**src/rtl/memory_bist_m.sv**
```systemverilog
// March-style BIST initiator for a single-port synchronous memory: write true,
// read/check, write complement, read/check, then report pass/fail summary.
module memory_bist_m #(
    parameter int unsigned DWIDTH = 8,
    parameter int unsigned AWIDTH = 5
) (
    input  logic              clk,
    input  logic              rst_n,
    input  logic              start,
    input  logic [DWIDTH-1:0] pattern,
    output logic [AWIDTH-1:0] addr,
    output logic [DWIDTH-1:0] data_in,
    input  logic [DWIDTH-1:0] data_out,
    output logic              write,
    output logic              read,
    output logic              busy,
    output logic              done,
    output logic              pass,
    output logic [AWIDTH+1:0] fail_count,
    output logic [AWIDTH-1:0] first_fail_addr
);

    localparam int unsigned FW = AWIDTH + 2;

    localparam logic [2:0] IDLE  = 3'd0;
    localparam logic [2:0] WR0   = 3'd1;
    localparam logic [2:0] RD0   = 3'd2;
    localparam logic [2:0] WR1   = 3'd3;
    localparam logic [2:0] RD1   = 3'd4;
    localparam logic [2:0] DRAIN = 3'd5;
    localparam logic [2:0] DONE  = 3'd6;

    logic [2:0]        state, state_n;
    logic [AWIDTH-1:0] addr_n, chk_addr, chk_addr_n, first_fail_addr_n;
    logic [DWIDTH-1:0] data_in_n, pat_q, pat_n, exp_q, exp_n;
    logic              write_n, read_n, busy_n, done_n, pass_n, chk_v, chk_v_n;
    logic [FW-1:0]     fail_count_n;
    logic              last;

    // Phase-0 expected word: seed XOR address, resized to the data width.
    function automatic logic [DWIDTH-1:0] e0(input logic [DWIDTH-1:0] p,
                                             input logic [AWIDTH-1:0] a);
        return p ^ DWIDTH'(a);
    endfunction

    assign last = &addr;

    // Next state and next values of every registered output.
    always_comb begin
        state_n           = state;
        addr_n            = '0;
        data_in_n         = '0;
        write_n           = 1'b0;
        read_n            = 1'b0;
        busy_n            = 1'b0;
        done_n            = done;
        pass_n            = pass;
        pat_n             = pat_q;
        fail_count_n      = fail_count;
        first_fail_addr_n = first_fail_addr;
        chk_v_n           = read;
        exp_n             = exp_q;
        chk_addr_n        = chk_addr;

        // Compare stage runs regardless of the march phase.
        if (chk_v && (data_out != exp_q)) begin
            fail_count_n = fail_count + FW'(1);
            if (fail_count == '0) first_fail_addr_n = chk_addr;
        end
        if (read) begin
            exp_n      = (state == RD1) ? ~e0(pat_q, addr) : e0(pat_q, addr);
            chk_addr_n = addr;
        end

        case (state)
            IDLE, DONE: begin
                if (start) begin
                    state_n           = WR0;
                    write_n           = 1'b1;
                    busy_n            = 1'b1;
                    pat_n             = pattern;
                    data_in_n         = pattern;
                    fail_count_n      = '0;
                    first_fail_addr_n = '0;
                    done_n            = 1'b0;
                    pass_n            = 1'b0;
                end
            end
            WR0: begin
                busy_n = 1'b1;
                if (last) begin
                    state_n = RD0;
                    read_n  = 1'b1;
                end else begin
                    write_n   = 1'b1;
                    addr_n    = addr + AWIDTH'(1);
                    data_in_n = e0(pat_q, addr + AWIDTH'(1));
                end
            end
            RD0: begin
                busy_n = 1'b1;
                if (last) begin
                    state_n   = WR1;
                    write_n   = 1'b1;
                    data_in_n = ~pat_q;
                end else begin
                    read_n = 1'b1;
                    addr_n = addr + AWIDTH'(1);
                end
            end
            WR1: begin
                busy_n = 1'b1;
                if (last) begin
                    state_n = RD1;
                    read_n  = 1'b1;
                end else begin
                    write_n   = 1'b1;
                    addr_n    = addr + AWIDTH'(1);
                    data_in_n = ~e0(pat_q, addr + AWIDTH'(1));
                end
            end
            RD1: begin
                busy_n = 1'b1;
                if (last) begin
                    state_n = DRAIN;
                end else begin
                    read_n = 1'b1;
                    addr_n = addr + AWIDTH'(1);
                end
            end
            DRAIN: begin
                state_n = DONE;
                done_n  = 1'b1;
                pass_n  = (fail_count_n == '0);
            end
            default: state_n = IDLE;
        endcase
    end

    always_ff @(posedge clk or negedge rst_n) begin
        if (!rst_n) begin
            state           <= IDLE;
            addr            <= '0;
            data_in         <= '0;
            write           <= 1'b0;
            read            <= 1'b0;
            busy            <= 1'b0;
            done            <= 1'b0;
            pass            <= 1'b0;
            pat_q           <= '0;
            fail_count      <= '0;
            first_fail_addr <= '0;
            chk_v           <= 1'b0;
            exp_q           <= '0;
            chk_addr        <= '0;
        end else begin
            state           <= state_n;
            addr            <= addr_n;
            data_in         <= data_in_n;
            write           <= write_n;
            read            <= read_n;
            busy            <= busy_n;
            done            <= done_n;
            pass            <= pass_n;
            pat_q           <= pat_n;
            fail_count      <= fail_count_n;
            first_fail_addr <= first_fail_addr_n;
            chk_v           <= chk_v_n;
            exp_q           <= exp_n;
            chk_addr        <= chk_addr_n;
        end
    end

endmodule

```
**config.mk**
```make
export PLATFORM = ihp-sg13g2
export DESIGN_NAME = memory_bist_m
export DESIGN_NICKNAME = d
export VERILOG_FILES = /design/src/rtl/memory_bist_m.sv
export SDC_FILE = /design/constraint.sdc
export NUM_CORES = 1
export LEC_CHECK = 0
export ABC_CLOCK_PERIOD_IN_PS = 2950
export BUFFER_PORTS_ARGS = -buffer_cell sg13g2_buf_2
export CELL_PAD_IN_SITES_DETAIL_PLACEMENT = 1
export CELL_PAD_IN_SITES_GLOBAL_PLACEMENT = 1
export CORE_ASPECT_RATIO = 0.9
export CORE_MARGIN = 22
export CORE_UTILIZATION = 43
export CTS_CLUSTER_SIZE = 5
export DETAILED_ROUTE_END_ITERATION = 6
export GPL_ROUTABILITY_DRIVEN = 1
export PLACE_DENSITY = 0.86
export RECOVER_POWER = 25
export SETUP_SLACK_MARGIN = 0.15
export SLEW_MARGIN = 10
export SYNTH_ARGS = -nofsm -noshare
export SYNTH_HDL_FRONTEND = slang
export SYNTH_SLANG_ARGS = --single-unit
```
**constraint.sdc**
```tcl
create_clock -name clk -period 2.95 [get_ports clk]
set_clock_uncertainty 0.05 [all_clocks]
set_input_delay 0.59 -clock clk [delete_from_list [all_inputs] [get_ports clk]]
set_output_delay 0.59 -clock clk [all_outputs]
set_load 0.02 [all_outputs]
```
Word level (Yosys, flattened, before mapping)
Index checks and enable logic that the tools add are counted.
{"block": "totals", "inputBits": 19, "regBits": 55, "word_cells": 76, "output_inout_bits": 30}
{"block": "op_classes", "eq_ne": 12, "bitwise_logic": 5, "mux": 30, "n_reduce_logical": 13, "n_addsub": 2}
{"op": "2-to-1 mux 8 bit", "n": 5}
{"op": "one-hot mux 8 bit (4 select lines)", "n": 1}
{"op": "2-to-1 mux 5 bit", "n": 6}
{"op": "inverter 8 bit", "n": 3}
{"op": "2-to-1 mux 7 bit", "n": 3}
{"op": "one-hot mux 3 bit (6 select lines)", "n": 1}
{"op": "bitwise XOR 8 x 5 -> 8 bit", "n": 2}
{"op": "2-to-1 mux 3 bit", "n": 5}
{"op": "logical NOT 7 bit", "n": 2}
{"op": "!= test 2 bit, second input constant", "n": 5}
{"op": "AND reduction 5 bit", "n": 2}
{"op": "equality test 3 bit, second input constant", "n": 3}
{"op": "!= test 8 bit", "n": 1}
{"op": "one-hot mux 1 bit (2 select lines)", "n": 4}
{"op": "adder 7 x 1 -> 7 bit, second input constant", "n": 1}
{"op": "equality test 3 x 2 -> 1 bit, second input constant", "n": 2}
{"op": "OR reduction 2 bit", "n": 3}
{"op": "adder 5 x 1 -> 5 bit, second input constant", "n": 1}
{"op": "2-to-1 mux 1 bit", "n": 4}
{"op": "AND reduction 2 bit", "n": 2}
{"op": "OR reduction 4 bit", "n": 1}
{"op": "equality test 3 x 1 -> 1 bit, second input constant", "n": 1}
{"op": "logical NOT 3 bit", "n": 1}
{"op": "one-hot mux 1 bit (3 select lines)", "n": 1}
{"op": "2 further kinds", "n": 2}

Depth between registers and ports, before layout
Gate-level depths: netlist of the first run.
{"block": "logic_depth", "ltp_word": 5, "mapped_depth": 7, "ltp_nobuf": 5}

Least setup slack after synthesis of the first run
No wires, ideal clock.
{"block": "synth_timing", "path_kind": "input-to-reg", "start": "input port data_out[5]", "end": "register first_fail_addr[4]", "arrival_ns": 1.342, "slack_ns": 1.435, "setup_ns": 0.123, "stages": 5, "required_time_ns": 2.777, "path_cell_list": "xor2_1 nor4_2 a21oi_2 nand2b_1 a21oi_2"}
{"block": "synth_via", "elab_chain_len": 5}
{"item": "start: declaration", "line_no": "13", "text": "input logic [DWIDTH-1:0] data_out,"}
{"item": "!= test 8 bit *", "line_no": "66", "text": "if (chk_v && (data_out != exp_q)) begin"}
{"item": "logical AND 1 bit *", "line_no": "66"}
{"item": "2-to-1 mux 5 bit *", "line_no": "66"}
{"item": "2-to-1 mux 5 bit", "line_no": "77", "text": "if (start) begin"}
{"item": "2-to-1 mux 5 bit *", "line_no": "75", "text": "case (state)"}
{"item": "net first_fail_addr_n[4]", "line_no": "34", "text": "logic [AWIDTH-1:0] addr_n, chk_addr, chk_addr_n, first_fail_addr_n;"}
{"item": "end signal: assignment", "line_no": "167", "text": "first_fail_addr <= first_fail_addr_n;"}
{"item": "end: declaration", "line_no": "20", "text": "output logic [AWIDTH-1:0] first_fail_addr"}
Mark *: on every way through the listed nets, which the timed path passes. The rest lies on a longest branch.
A chain may end at the register's enable or synchronous reset.

Worst setup path after layout of the first run
{"block": "layout_timing", "start": "register state[1]", "end": "register fail_count[1]"}
{"block": "layout_via", "elab_chain_len": 3}
{"item": "start: declaration", "line_no": "33", "text": "logic [2:0] state, state_n;"}
{"item": "start signal: assignment", "line_no": "157", "text": "state <= state_n;"}
{"item": "equality test 3 bit / logical NOT 3 bit (equally long branches)", "line_no": "75"}
{"item": "OR reduction 2 bit *", "line_no": "75"}
{"item": "2-to-1 mux 7 bit *", "line_no": "75"}
{"item": "net fail_count_n[1]", "line_no": "37", "text": "logic [FW-1:0] fail_count_n;"}
{"item": "end signal: assignment", "line_no": "166", "text": "fail_count <= fail_count_n;"}
{"item": "end: declaration", "line_no": "19", "text": "output logic [AWIDTH+1:0] fail_count,"}
Marks and branches as above.

==> flow_metrics.py, run 1 <==
metrics = {
    "status": {
        "status": "complete, no violations",
    },
    "floorplanning": {
        "die_w_um": 157,
        "io_pins": 49,
        "std_cell_rows": 26,
        "coreArea_sq_um": 11000,
        "fp.dieH_um": 145,
        "n_tap_cell": 0,
        "die_ar_sq_um": 22800,
        "start_util_pct": 44.4,
    },
    "clocking": {
        "insertion_delay_ps": 240,
        "post_cts_resized": 0,
        "max-clock-path-buffers": 2,
        "post_cts_setup_buffer_count": 0,
        "clock-root-buffer": "sg13g2_buf_4",
        "h-tree-depth": 3,
        "post_cts_hold_buffer_count": 0,
        "tritoncts": "built",
        "path_clk_slew_ps": 50,
        "cts_made_buffers": 9,
        "number_of_clock_sinks": 55,
    },
    "setup_path": {
        "critPathCaptureType": "register",
        "critical_path.endpoint": "fail_count[1]$_DFF_PN0_",
        "cp_num_cells": 6,
        "depth_of_the_worst_register_to_register_path": 6,
        "worstSetupStartpoint": "state[1]$_DFFE_PN0P_",
        "startpoint_type": "register",
        "critical_path.cell_chain": "nand2b_1, and4_1, buf_1, buf_1, buf_1, nor2_1",
        "worst_path_most_repeated_cell": "sg13g2_buf_1",
        "timing.critical_path.required_ps": 3020,
        "arrival_ps": 1660,
        "reg2reg_to": "fail_count[1]$_DFF_PN0_",
        "largest_fanout_on_the_critical_path": 8,
        "cpMaxStageDelayCell": "sg13g2_and4_1",
        "timing.critical_path.buf_inv": 3,
        "setup.worst_path.class": "reg2reg",
        "cp_top_family": "buffers and inverters",
        "slowest_stage_delay_on_critical_path_ps": 300,
        "r2r-start": "state[1]$_DFFE_PN0P_",
        "worst-r2r-setup-slack_ps": 1360,
    },
    "timing": {
        "setup_repair_after_global_routing_missed_its_margin": "false",
        "final-hold-violation-count": 0,
        "max_fanout_violation_count": 0,
        "post_layout_min_period_ps": 1600,
        "slew_headroom_pct": 76.0,
        "slew_viol_final": 0,
        "setup-tns-final_ps": 0,
        "number_of_setup_violations_in_the_final_report": 0,
        "max_freq_mhz": 627,
        "timing.final.ws_setup_ps": 1360,
        "final.period_utilization_pct": 54.1,
        "worst_slew_pin_slew_ps": 603,
    },
    "pwr": {
        "static-leakage-power_nw": 346,
        "power_density_nw_per_um2": 467,
        "vdd_drop_max_mv": 5.70,
        "total_power_w": 0.00257,
    },
    "layout": {
        "most-common-layout-cells": "sg13g2_dfrbpq_1 (55), sg13g2_buf_2 (47), sg13g2_xnor2_1 (26), sg13g2_nor2_1 (23), sg13g2_buf_1 (22)",
        "sequential_cell_area_sq_um": 2690,
        "drive_gt1_share_pct": 20.4,
        "diodes": 0,
        "combined_area_of_the_multi_input_logic_cells_sq_um": 2050,
        "synthToLayoutAreaGrowth_pct": 12.2,
        "finalCoreUtilization_pct": 49.9,
        "stdcell_area_sq_um": 5500,
        "most_frequent_standard_cell_in_the_layout_excluding_fill_and_tap_cells": "sg13g2_dfrbpq_1",
        "finish.net_count": 339,
        "nFillCells": 729,
    },
    "logic_synthesis": {
        "total_of_flip_flops_plus_latches_after_synthesis": 55,
        "synth.lib_cells_used.distinct": 26,
        "ys_seq_area_share_pct": 54.9,
        "syn-cell-area_sq_um": 4900,
        "syn_nets": 273,
        "netlist_instances": 254,
        "synth.yosys.warnings": 1,
        "syn_avg_cell_area_sq_um": 19.3,
    },
    "drt": {
        "avgViaCountPerCell": 6.00,
        "detail_route.drc_violations": 0,
        "avgRoutedWirePerCell_um": 28.7,
        "num_vias": 1914,
        "wirelength_mm": 9.14,
        "drt_iter0_markers": 102,
        "drtAntennaViolNets": 0,
        "drt-pass1-iter-count": 4,
    },
    "hold_path": {
        "hold_class": "reg2reg",
        "timing.hold.worst.start": "chk_addr[4]$_DFFE_PN0P_",
    },
    "placement": {
        "placedInstanceArea_sq_um": 5370,
        "globalplace.congestion": 0.492,
        "pre_cts_slack_ps": 1130,
        "detailedPlacementHpwl_mm": 7.31,
        "portBuffers": 48,
    },
    "global_route": {
        "gr-total-overflow": 0,
        "number_of_global_route_vias_before_repair": 2107,
        "grt_use_total_pct": 5.61,
        "grt_start_max_net_pins": 9,
        "initial_antenna_violation_count": 0,
        "grt_first_pass_wirelength_mm": 14.1,
    },
    "run": {
        "maxCapViolCount": 0,
    },
}
[area by class of cell]
| cell class | count | area share, % |
|---|---|---|
| Clock buffer | 9 | 2.37 |
| Clock inverter | 1 | 0.0989 |
| Inverter | 7 | 0.692 |
| Multi-Input combinational cell | 178 | 37.2 |
| Sequential cell | 55 | 49.0 |
| Timing Repair Buffer | 69 | 10.6 |
[stage by stage]
stage | hold slack (ps) | cells
final | 252 | 319
after global routing | 265 | 319
after CTS | 257 | 319
after detailed placement | 247 | 309
after global placement | 246 | 309
after floorplan | 208 | 254
[layer usage]
metal	part of all wire (%)	global-route usage [%]	routed length, um
Metal2	55	13.8	5070
Metal3	43	8.91	3910
Metal4	1.8	0.239	164
Metal5	0	0	0
[power by group]
part | switching [W] | total (W) | internal [W]
clock | 0.000149 | 0.000263 | 0.000113
sequential | 0.000145 | 0.00153 | 0.00139
combinational | 0.000416 | 0.000775 | 0.000359
[flip-flops by register name, indices dropped and copies added, names as in the netlist, 3 cells and up]
| name | flops |
|---|---|
| addr | 5 |
| chk_addr | 5 |
| data_in | 8 |
| exp_q | 8 |
| fail_count | 7 |
| first_fail_addr | 5 |
| pat_q | 8 |
| state | 3 |
[Yosys cell counts]
| master | number | area share, % |
|---|---|---|
| sg13g2_dfrbpq_1 | 55 | 55 |
| sg13g2_xnor2_1 | 26 | 7.7 |
| sg13g2_nor2_1 | 23 | 3.4 |
| sg13g2_mux2_1 | 17 | 6.3 |
| sg13g2_nand2_1 | 16 | 2.4 |
| sg13g2_a21oi_1 | 13 | 2.4 |
| sg13g2_xor2_1 | 13 | 3.8 |
| sg13g2_o21ai_1 | 12 | 2.2 |
| sg13g2_nand2b_1 | 10 | 1.8 |
| sg13g2_nand3_1 | 10 | 1.8 |
| sg13g2_buf_2 | 8 | 1.5 |
| sg13g2_a21oi_2 | 7 | 2.1 |
| sg13g2_inv_1 | 7 | 0.78 |
| sg13g2_a22oi_1 | 5 | 1.1 |
| sg13g2_buf_1 | 5 | 0.74 |
| sg13g2_nand4_1 | 5 | 1.1 |
| sg13g2_and4_1 | 4 | 1.2 |
| sg13g2_a21o_1 | 3 | 0.78 |
| sg13g2_nand3b_1 | 3 | 0.78 |
| sg13g2_nor2b_1 | 3 | 0.55 |
| sg13g2_a221oi_1 | 2 | 0.59 |
| sg13g2_nor3_1 | 2 | 0.37 |
| sg13g2_nor4_2 | 2 | 0.89 |
| sg13g2_buf_4 | 1 | 0.30 |
| sg13g2_nor4_1 | 1 | 0.22 |
| sg13g2_or2_1 | 1 | 0.18 |
[worst min path at each step]
stage	depth (start not counted)	to	slack, ps
after floorplan	0	chk_v$_DFF_PN0_	210
after global placement	2	first_fail_addr[2]$_DFF_PN0_	250
after detailed placement	2	first_fail_addr[1]$_DFF_PN0_	250
after CTS	2	first_fail_addr[4]$_DFF_PN0_	260
after global routing	2	first_fail_addr[4]$_DFF_PN0_	270
final	2	first_fail_addr[4]$_DFF_PN0_	250
[logic make-up after synthesis]
group / Yosys count / synth area share [%]
AND/OR/NAND/NOR: 80 / 14.8
flip-flops: 55 / 54.9
AO/OA/AOI/OAI: 42 / 9.17
XOR/XNOR: 39 / 11.5
buffers and inverters: 21 / 3.29
multiplexers: 17 / 6.29
[worst register-to-register path, delay by kind of cell, from the launching register on]
| kind | cells | stage delay [ps] |
|---|---|---|
| buffers and inverters | 3 | 650 |
| AND/OR/NAND/NOR | 3 | 520 |
| flip-flops | 1 | 260 |
Power figures use the tool's default switching activity.
==> run 2, diff against run 1 <==
--- a/config.mk
+++ b/config.mk
@@ -5,13 +5,13 @@
 export SDC_FILE = /design/constraint.sdc
 export NUM_CORES = 1
 export LEC_CHECK = 0
-export ABC_CLOCK_PERIOD_IN_PS = 2950
+export ABC_CLOCK_PERIOD_IN_PS = 1400
 export BUFFER_PORTS_ARGS = -buffer_cell sg13g2_buf_2
 export CELL_PAD_IN_SITES_DETAIL_PLACEMENT = 1
 export CELL_PAD_IN_SITES_GLOBAL_PLACEMENT = 1
 export CORE_ASPECT_RATIO = 0.9
 export CORE_MARGIN = 22
-export CORE_UTILIZATION = 43
+export CORE_UTILIZATION = 41
 export CTS_CLUSTER_SIZE = 5
 export DETAILED_ROUTE_END_ITERATION = 6
 export GPL_ROUTABILITY_DRIVEN = 1
==> constraint.sdc (replaced) <==
create_clock -name clk -period 1.4 [get_ports clk]
set_clock_uncertainty 0.05 [all_clocks]
set_input_delay 0.28 -clock clk [delete_from_list [all_inputs] [get_ports clk]]
set_output_delay 0.28 -clock clk [all_outputs]
set_load 0.02 [all_outputs]
==> flow_metrics.py, run 2 (synthesized netlist as in run 1, its figures left out) <==
metrics = {
    "clocking": {
        "h-tree-depth": 3,
        "clock-root-buffer": "sg13g2_buf_4",
        "tritoncts": "built",
        "post_cts_hold_buffer_count": 0,
        "path_clk_slew_ps": 50,
        "insertion_delay_ps": 240,
        "max-clock-path-buffers": 2,
        "number_of_clock_sinks": 55,
        "cts_made_buffers": 9,
    },
    "timing": {
        "slew_headroom_pct": 88.7,
        "setup_repair_after_global_routing_missed_its_margin": "true",
        "final.period_utilization_pct": 86.3,
        "max_freq_mhz": 828,
        "post_layout_min_period_ps": 1210,
        "setup-tns-final_ps": 0,
        "slew_viol_final": 0,
        "final-hold-violation-count": 0,
        "max_fanout_violation_count": 0,
        "worst_slew_pin_slew_ps": 283,
        "number_of_setup_violations_in_the_final_report": 0,
    },
    "placement": {
        "portBuffers": 48,
        "detailedPlacementHpwl_mm": 7.31,
        "placedInstanceArea_sq_um": 5440,
        "globalplace.congestion": 0.526,
    },
    "setup_path": {
        "cp_top_family": "simple AND/OR/NAND/NOR gates",
        "critPathCaptureType": "register",
        "arrival_ps": 1260,
        "setup.worst_path.class": "reg2reg",
        "largest_fanout_on_the_critical_path": 8,
        "cpMaxStageDelayCell": "sg13g2_dfrbpq_1",
        "worstSetupStartpoint": "state[2]$_DFFE_PN0P_",
        "slowest_stage_delay_on_critical_path_ps": 280,
        "worst_path_most_repeated_cell": "sg13g2_buf_2",
        "r2r-start": "state[2]$_DFFE_PN0P_",
        "startpoint_type": "register",
        "timing.critical_path.required_ps": 1460,
        "timing.critical_path.buf_inv": 2,
        "critical_path.cell_chain": "nand2b_1, and4_1, buf_2, buf_2, nor2_1",
    },
    "drt": {
        "num_vias": 2080,
        "avgViaCountPerCell": 6.27,
        "drt-pass1-iter-count": 4,
        "detail_route.drc_violations": 0,
        "avgRoutedWirePerCell_um": 28.9,
        "wirelength_mm": 9.60,
        "wl_metal3_mm": 4.27,
        "metal4_length_um": 166,
        "wirelength_metal2_mm": 5.16,
        "drtAntennaViolNets": 0,
        "drt_iter0_markers": 97,
    },
    "layout": {
        "diodes": 0,
        "most-common-layout-cells": "sg13g2_dfrbpq_1 (55), sg13g2_buf_2 (53), sg13g2_buf_1 (27), sg13g2_xnor2_1 (26), sg13g2_nor2_1 (23)",
        "registers_with_the_most_flip_flops": "data_in x8, exp_q x8, pat_q x8",
        "stdcell_area_sq_um": 5650,
        "drive_gt1_share_pct": 23.2,
        "synthToLayoutAreaGrowth_pct": 15.1,
        "finish.net_count": 352,
        "most_frequent_standard_cell_in_the_layout_excluding_fill_and_tap_cells": "sg13g2_dfrbpq_1",
    },
    "floorplanning": {
        "start_util_pct": 41.7,
        "io_pins": 49,
        "coreArea_sq_um": 11800,
        "n_tap_cell": 0,
        "die_ar_sq_um": 23500,
        "die_w_um": 159,
        "fp.dieH_um": 148,
        "std_cell_rows": 27,
    },
    "run": {
        "maxCapViolCount": 0,
    },
    "pwr": {
        "vdd_drop_max_mv": 10.3,
        "power_density_nw_per_um2": 970,
        "static-leakage-power_nw": 378,
    },
    "global_route": {
        "grt_start_max_net_pins": 9,
        "grt_use_total_pct": 5.66,
        "grt_first_pass_wirelength_mm": 14.8,
        "initial_antenna_violation_count": 0,
        "number_of_global_route_vias_before_repair": 2195,
        "gr-total-overflow": 0,
    },
    "hold_path": {
        "timing.hold.worst.start": "pattern[3]",
        "hold_class": "in2reg",
    },
    "status": {
        "status": "complete, no violations",
    },
}
run 2: path summary, 6_finish.rpt:
check                                           to  cells after the start  slack (ps)
max in group asynchronous     data_in[7]$_DFF_PN0_                      3         490
min reg2reg                        chk_v$_DFF_PN0_                      0         220
min                           pat_q[3]$_DFFE_PN0P_                      2         180
max reg2reg                fail_count[1]$_DFF_PN0_                      5         190
max                        fail_count[1]$_DFF_PN0_                      5         190
min in group asynchronous     exp_q[3]$_DFFE_PN0P_                      1         280
run 2: metal layers:
metal / vias up / part of all wire (%) / track usage (%)
Metal5: - / 0 / 0
Metal4: 0 / 1.7 / 0
Metal3: 29 / 44 / 8.84
Metal2: 983 / 54 / 14.5
Metal1: 1068 / - / -
run 2: area by class of cell:
cell class / instances / area [sq um]
inverter: 7 / 38.1
clock buffer: 9 / 131
clock inverter: 1 / 5.44
sequential: 55 / 2690
multi-input combinational: 178 / 2070
fill: 788 / 6110
timing repair buffer: 82 / 706
run 2: per-stage QoR:
stage,hold slack [ps],worst slack (ps),instances,utilization [%],power [W]
2_1_floorplan,208,195,254,-,0.00433
4_1_cts,175,153,328,47.5,0.00551
3_3_place_gp,197,95.2,318,46.3,0.00486
3_5_place_dp,202,32.1,318,46.3,0.00493
6_report,185,192,332,48.0,0.00548
5_1_grt,161,101,332,48.0,0.00579
run 2: report_power, final:
group	internal, W	switching [W]	total [W]
logic	0.000801	0.000913	0.00171
clock network	0.000239	0.000329	0.000568
registers	0.00292	0.000273	0.00320
run 2: timing repair:
item / 4_1_cts / 5_1_grt
resized for setup: 2 / 4
setup endpoints to repair: 4 / 27
pin swaps: 0 / 4
setup buffers: 0 / 4
hold endpoints to repair: 0 / 0
==> run 3, diff against run 2 <==
--- a/config.mk
+++ b/config.mk
@@ -6,16 +6,16 @@
 export NUM_CORES = 1
 export LEC_CHECK = 0
 export ABC_CLOCK_PERIOD_IN_PS = 1400
-export BUFFER_PORTS_ARGS = -buffer_cell sg13g2_buf_2
 export CELL_PAD_IN_SITES_DETAIL_PLACEMENT = 1
 export CELL_PAD_IN_SITES_GLOBAL_PLACEMENT = 1
 export CORE_ASPECT_RATIO = 0.9
 export CORE_MARGIN = 22
-export CORE_UTILIZATION = 41
+export CORE_UTILIZATION = 43
 export CTS_CLUSTER_SIZE = 5
 export DETAILED_ROUTE_END_ITERATION = 6
+export DONT_BUFFER_PORTS = 1
 export GPL_ROUTABILITY_DRIVEN = 1
-export PLACE_DENSITY = 0.86
+export PLACE_DENSITY = 0.83
 export RECOVER_POWER = 25
 export SETUP_SLACK_MARGIN = 0.15
 export SLEW_MARGIN = 10
==> flow_metrics.py, run 3 (synthesized netlist as in run 1, its figures left out) <==
metrics = {
    "status": {
        "status": "complete, no violations",
    },
    "clocking": {
        "number_of_clock_sinks": 55,
        "path_clk_slew_ps": 50,
        "cts_made_buffers": 9,
        "post_cts_hold_buffer_count": 0,
        "clock-root-buffer": "sg13g2_buf_4",
        "tritoncts": "built",
        "h-tree-depth": 3,
        "max-clock-path-buffers": 2,
        "insertion_delay_ps": 240,
    },
    "global_route": {
        "grt_start_max_net_pins": 56,
        "number_of_global_route_vias_before_repair": 1922,
        "gr-total-overflow": 0,
        "grt_use_total_pct": 5.49,
        "initial_antenna_violation_count": 0,
        "grt_first_pass_wirelength_mm": 13.6,
    },
    "floorplanning": {
        "std_cell_rows": 26,
        "io_pins": 49,
        "start_util_pct": 44.4,
        "die_w_um": 157,
        "fp.dieH_um": 145,
        "coreArea_sq_um": 11000,
        "n_tap_cell": 0,
        "die_ar_sq_um": 22800,
    },
    "drt": {
        "drtAntennaViolNets": 0,
        "wl_metal3_mm": 4.12,
        "metal4_length_um": 196,
        "detail_route.drc_violations": 0,
        "drt-pass1-iter-count": 4,
        "wirelength_mm": 9.17,
        "num_vias": 1857,
        "drt_iter0_markers": 102,
        "avgRoutedWirePerCell_um": 32.0,
        "wirelength_metal2_mm": 4.85,
        "avgViaCountPerCell": 6.49,
    },
    "placement": {
        "portBuffers": 0,
        "globalplace.congestion": 0.497,
        "dp_cells": 268,
        "detailedPlacementHpwl_mm": 6.86,
    },
    "setup_path": {
        "timing.critical_path.required_ps": 1450,
        "arrival_ps": 1260,
        "critPathCaptureType": "register",
        "setup.worst_path.class": "reg2reg",
        "startpoint_type": "register",
        "largest_fanout_on_the_critical_path": 7,
    },
    "pwr": {
        "share_clk_of_total_power_pct": 10.9,
        "vdd_drop_max_mv": 9.21,
        "power_density_nw_per_um2": 1010,
        "switching_share_pct": 27.3,
        "pwr-share-seq_pct": 62.4,
        "static-leakage-power_nw": 359,
        "power.net_switching_w": 0.00144,
        "comb_power_share_pct": 26.7,
        "p_int_w": 0.00384,
    },
    "layout": {
        "finish.net_count": 306,
        "most-common-layout-cells": "sg13g2_dfrbpq_1 (55), sg13g2_buf_1 (28), sg13g2_xnor2_1 (26), sg13g2_nor2_1 (22), sg13g2_mux2_1 (17)",
        "diodes": 0,
        "drive_gt1_share_pct": 10.1,
        "most_frequent_standard_cell_in_the_layout_excluding_fill_and_tap_cells": "sg13g2_dfrbpq_1",
        "registers_with_the_most_flip_flops": "data_in x8, exp_q x8, pat_q x8",
        "stdcell_count": 286,
        "nFillCells": 738,
        "synthToLayoutAreaGrowth_pct": 6.22,
    },
    "timing": {
        "max_fanout_violation_count": 0,
        "setup_repair_after_global_routing_missed_its_margin": "true",
        "slew_viol_final": 0,
        "slew_headroom_pct": 89.8,
        "final.period_utilization_pct": 86.3,
        "setup-tns-final_ps": 0,
        "max_freq_mhz": 828,
        "post_layout_min_period_ps": 1210,
        "whs_ps": 91.3,
        "number_of_setup_violations_in_the_final_report": 0,
        "worst_slew_pin_slew_ps": 257,
        "final-hold-violation-count": 0,
    },
    "run": {
        "maxCapViolCount": 0,
    },
    "hold_path": {
        "hold_class": "in2async",
    },
}
-- run 3: repair_timing --
item | in CTS | in global routing
resized for setup | 0 | 8
pin swaps | 1 | 3
endpoints found under the setup margin | 1 | 19
setup buffers | 1 | 7
-- run 3: power by group through the flow --
| stage | sequential (W) | combinational [W] | clock, W |
|---|---|---|---|
| finish | 0.00329 | 0.00141 | 0.000575 |
| detailed placement | 0.00334 | 0.00137 | 0 |
| global route | 0.00335 | 0.00157 | 0.000646 |
| floorplan | 0.00332 | 0.00102 | 0 |
| CTS | 0.00331 | 0.00140 | 0.000596 |
| global placement | 0.00333 | 0.00132 | 0 |
-- run 3: per-layer routing --
| metal | vias to the layer above | GRT usage [%] | part of all wire [%] |
|---|---|---|---|
| Metal1 | 986 | - | - |
| Metal5 | - | 0 | 0 |
| Metal4 | 0 | 0.219 | 2.1 |
| Metal3 | 26 | 9.08 | 45 |
| Metal2 | 845 | 13.1 | 53 |
-- run 3: area by class of cell --
cell class | count | area, sq um | share of cell area, %
flip-flops and latches | 55 | 2690 | 51.7
multi-input cells | 178 | 2060 | 39.5
repair buffers | 36 | 281 | 5.40
clock buffers | 9 | 131 | 2.51
inverters | 7 | 38.1 | 0.731
clock inverters | 1 | 5.44 | 0.104
-- run 3: worst paths after layout --
| kind | start | to | slack, ps | cells past startpoint |
|---|---|---|---|---|
| worst max-delay path | addr[0]$_DFF_PN0_ | data_in[6]$_DFF_PN0_ | 190 | 5 |
| worst min-delay path | rst_n | write$_DFF_PN0_ | 90 | 0 |
| worst max register to register | addr[0]$_DFF_PN0_ | data_in[6]$_DFF_PN0_ | 190 | 5 |
| worst min register to register | exp_q[0]$_DFFE_PN0P_ | exp_q[0]$_DFFE_PN0P_ | 250 | 2 |
| max in group asynchronous | rst_n | fail_count[6]$_DFF_PN0_ | 1160 | 0 |
| min in group clk | pattern[2] | pat_q[2]$_DFFE_PN0P_ | 110 | 1 |
-- run 3: stage by stage --
stage / instance area, sq um / utilization [%] / setup WS [ps] / power (W)
2_1_floorplan: 4900 / - / 195 / 0.00433
3_3_place_gp: 4980 / 45.2 / 136 / 0.00465
3_5_place_dp: 4980 / 45.2 / 93.1 / 0.00471
4_1_cts: 5130 / 46.4 / 153 / 0.00530
5_1_grt: 5210 / 47.2 / 87.6 / 0.00556
6_report: 5210 / 47.2 / 192 / 0.00528
-- run 3: critical path, stage by stage (launching register included) --
cell and delay, ps:
sg13g2_dfrbpq_1 210, sg13g2_and4_2 260, sg13g2_nand2_1 150, sg13g2_xnor2_1 100
sg13g2_nand2_1 160, sg13g2_o21ai_1 130
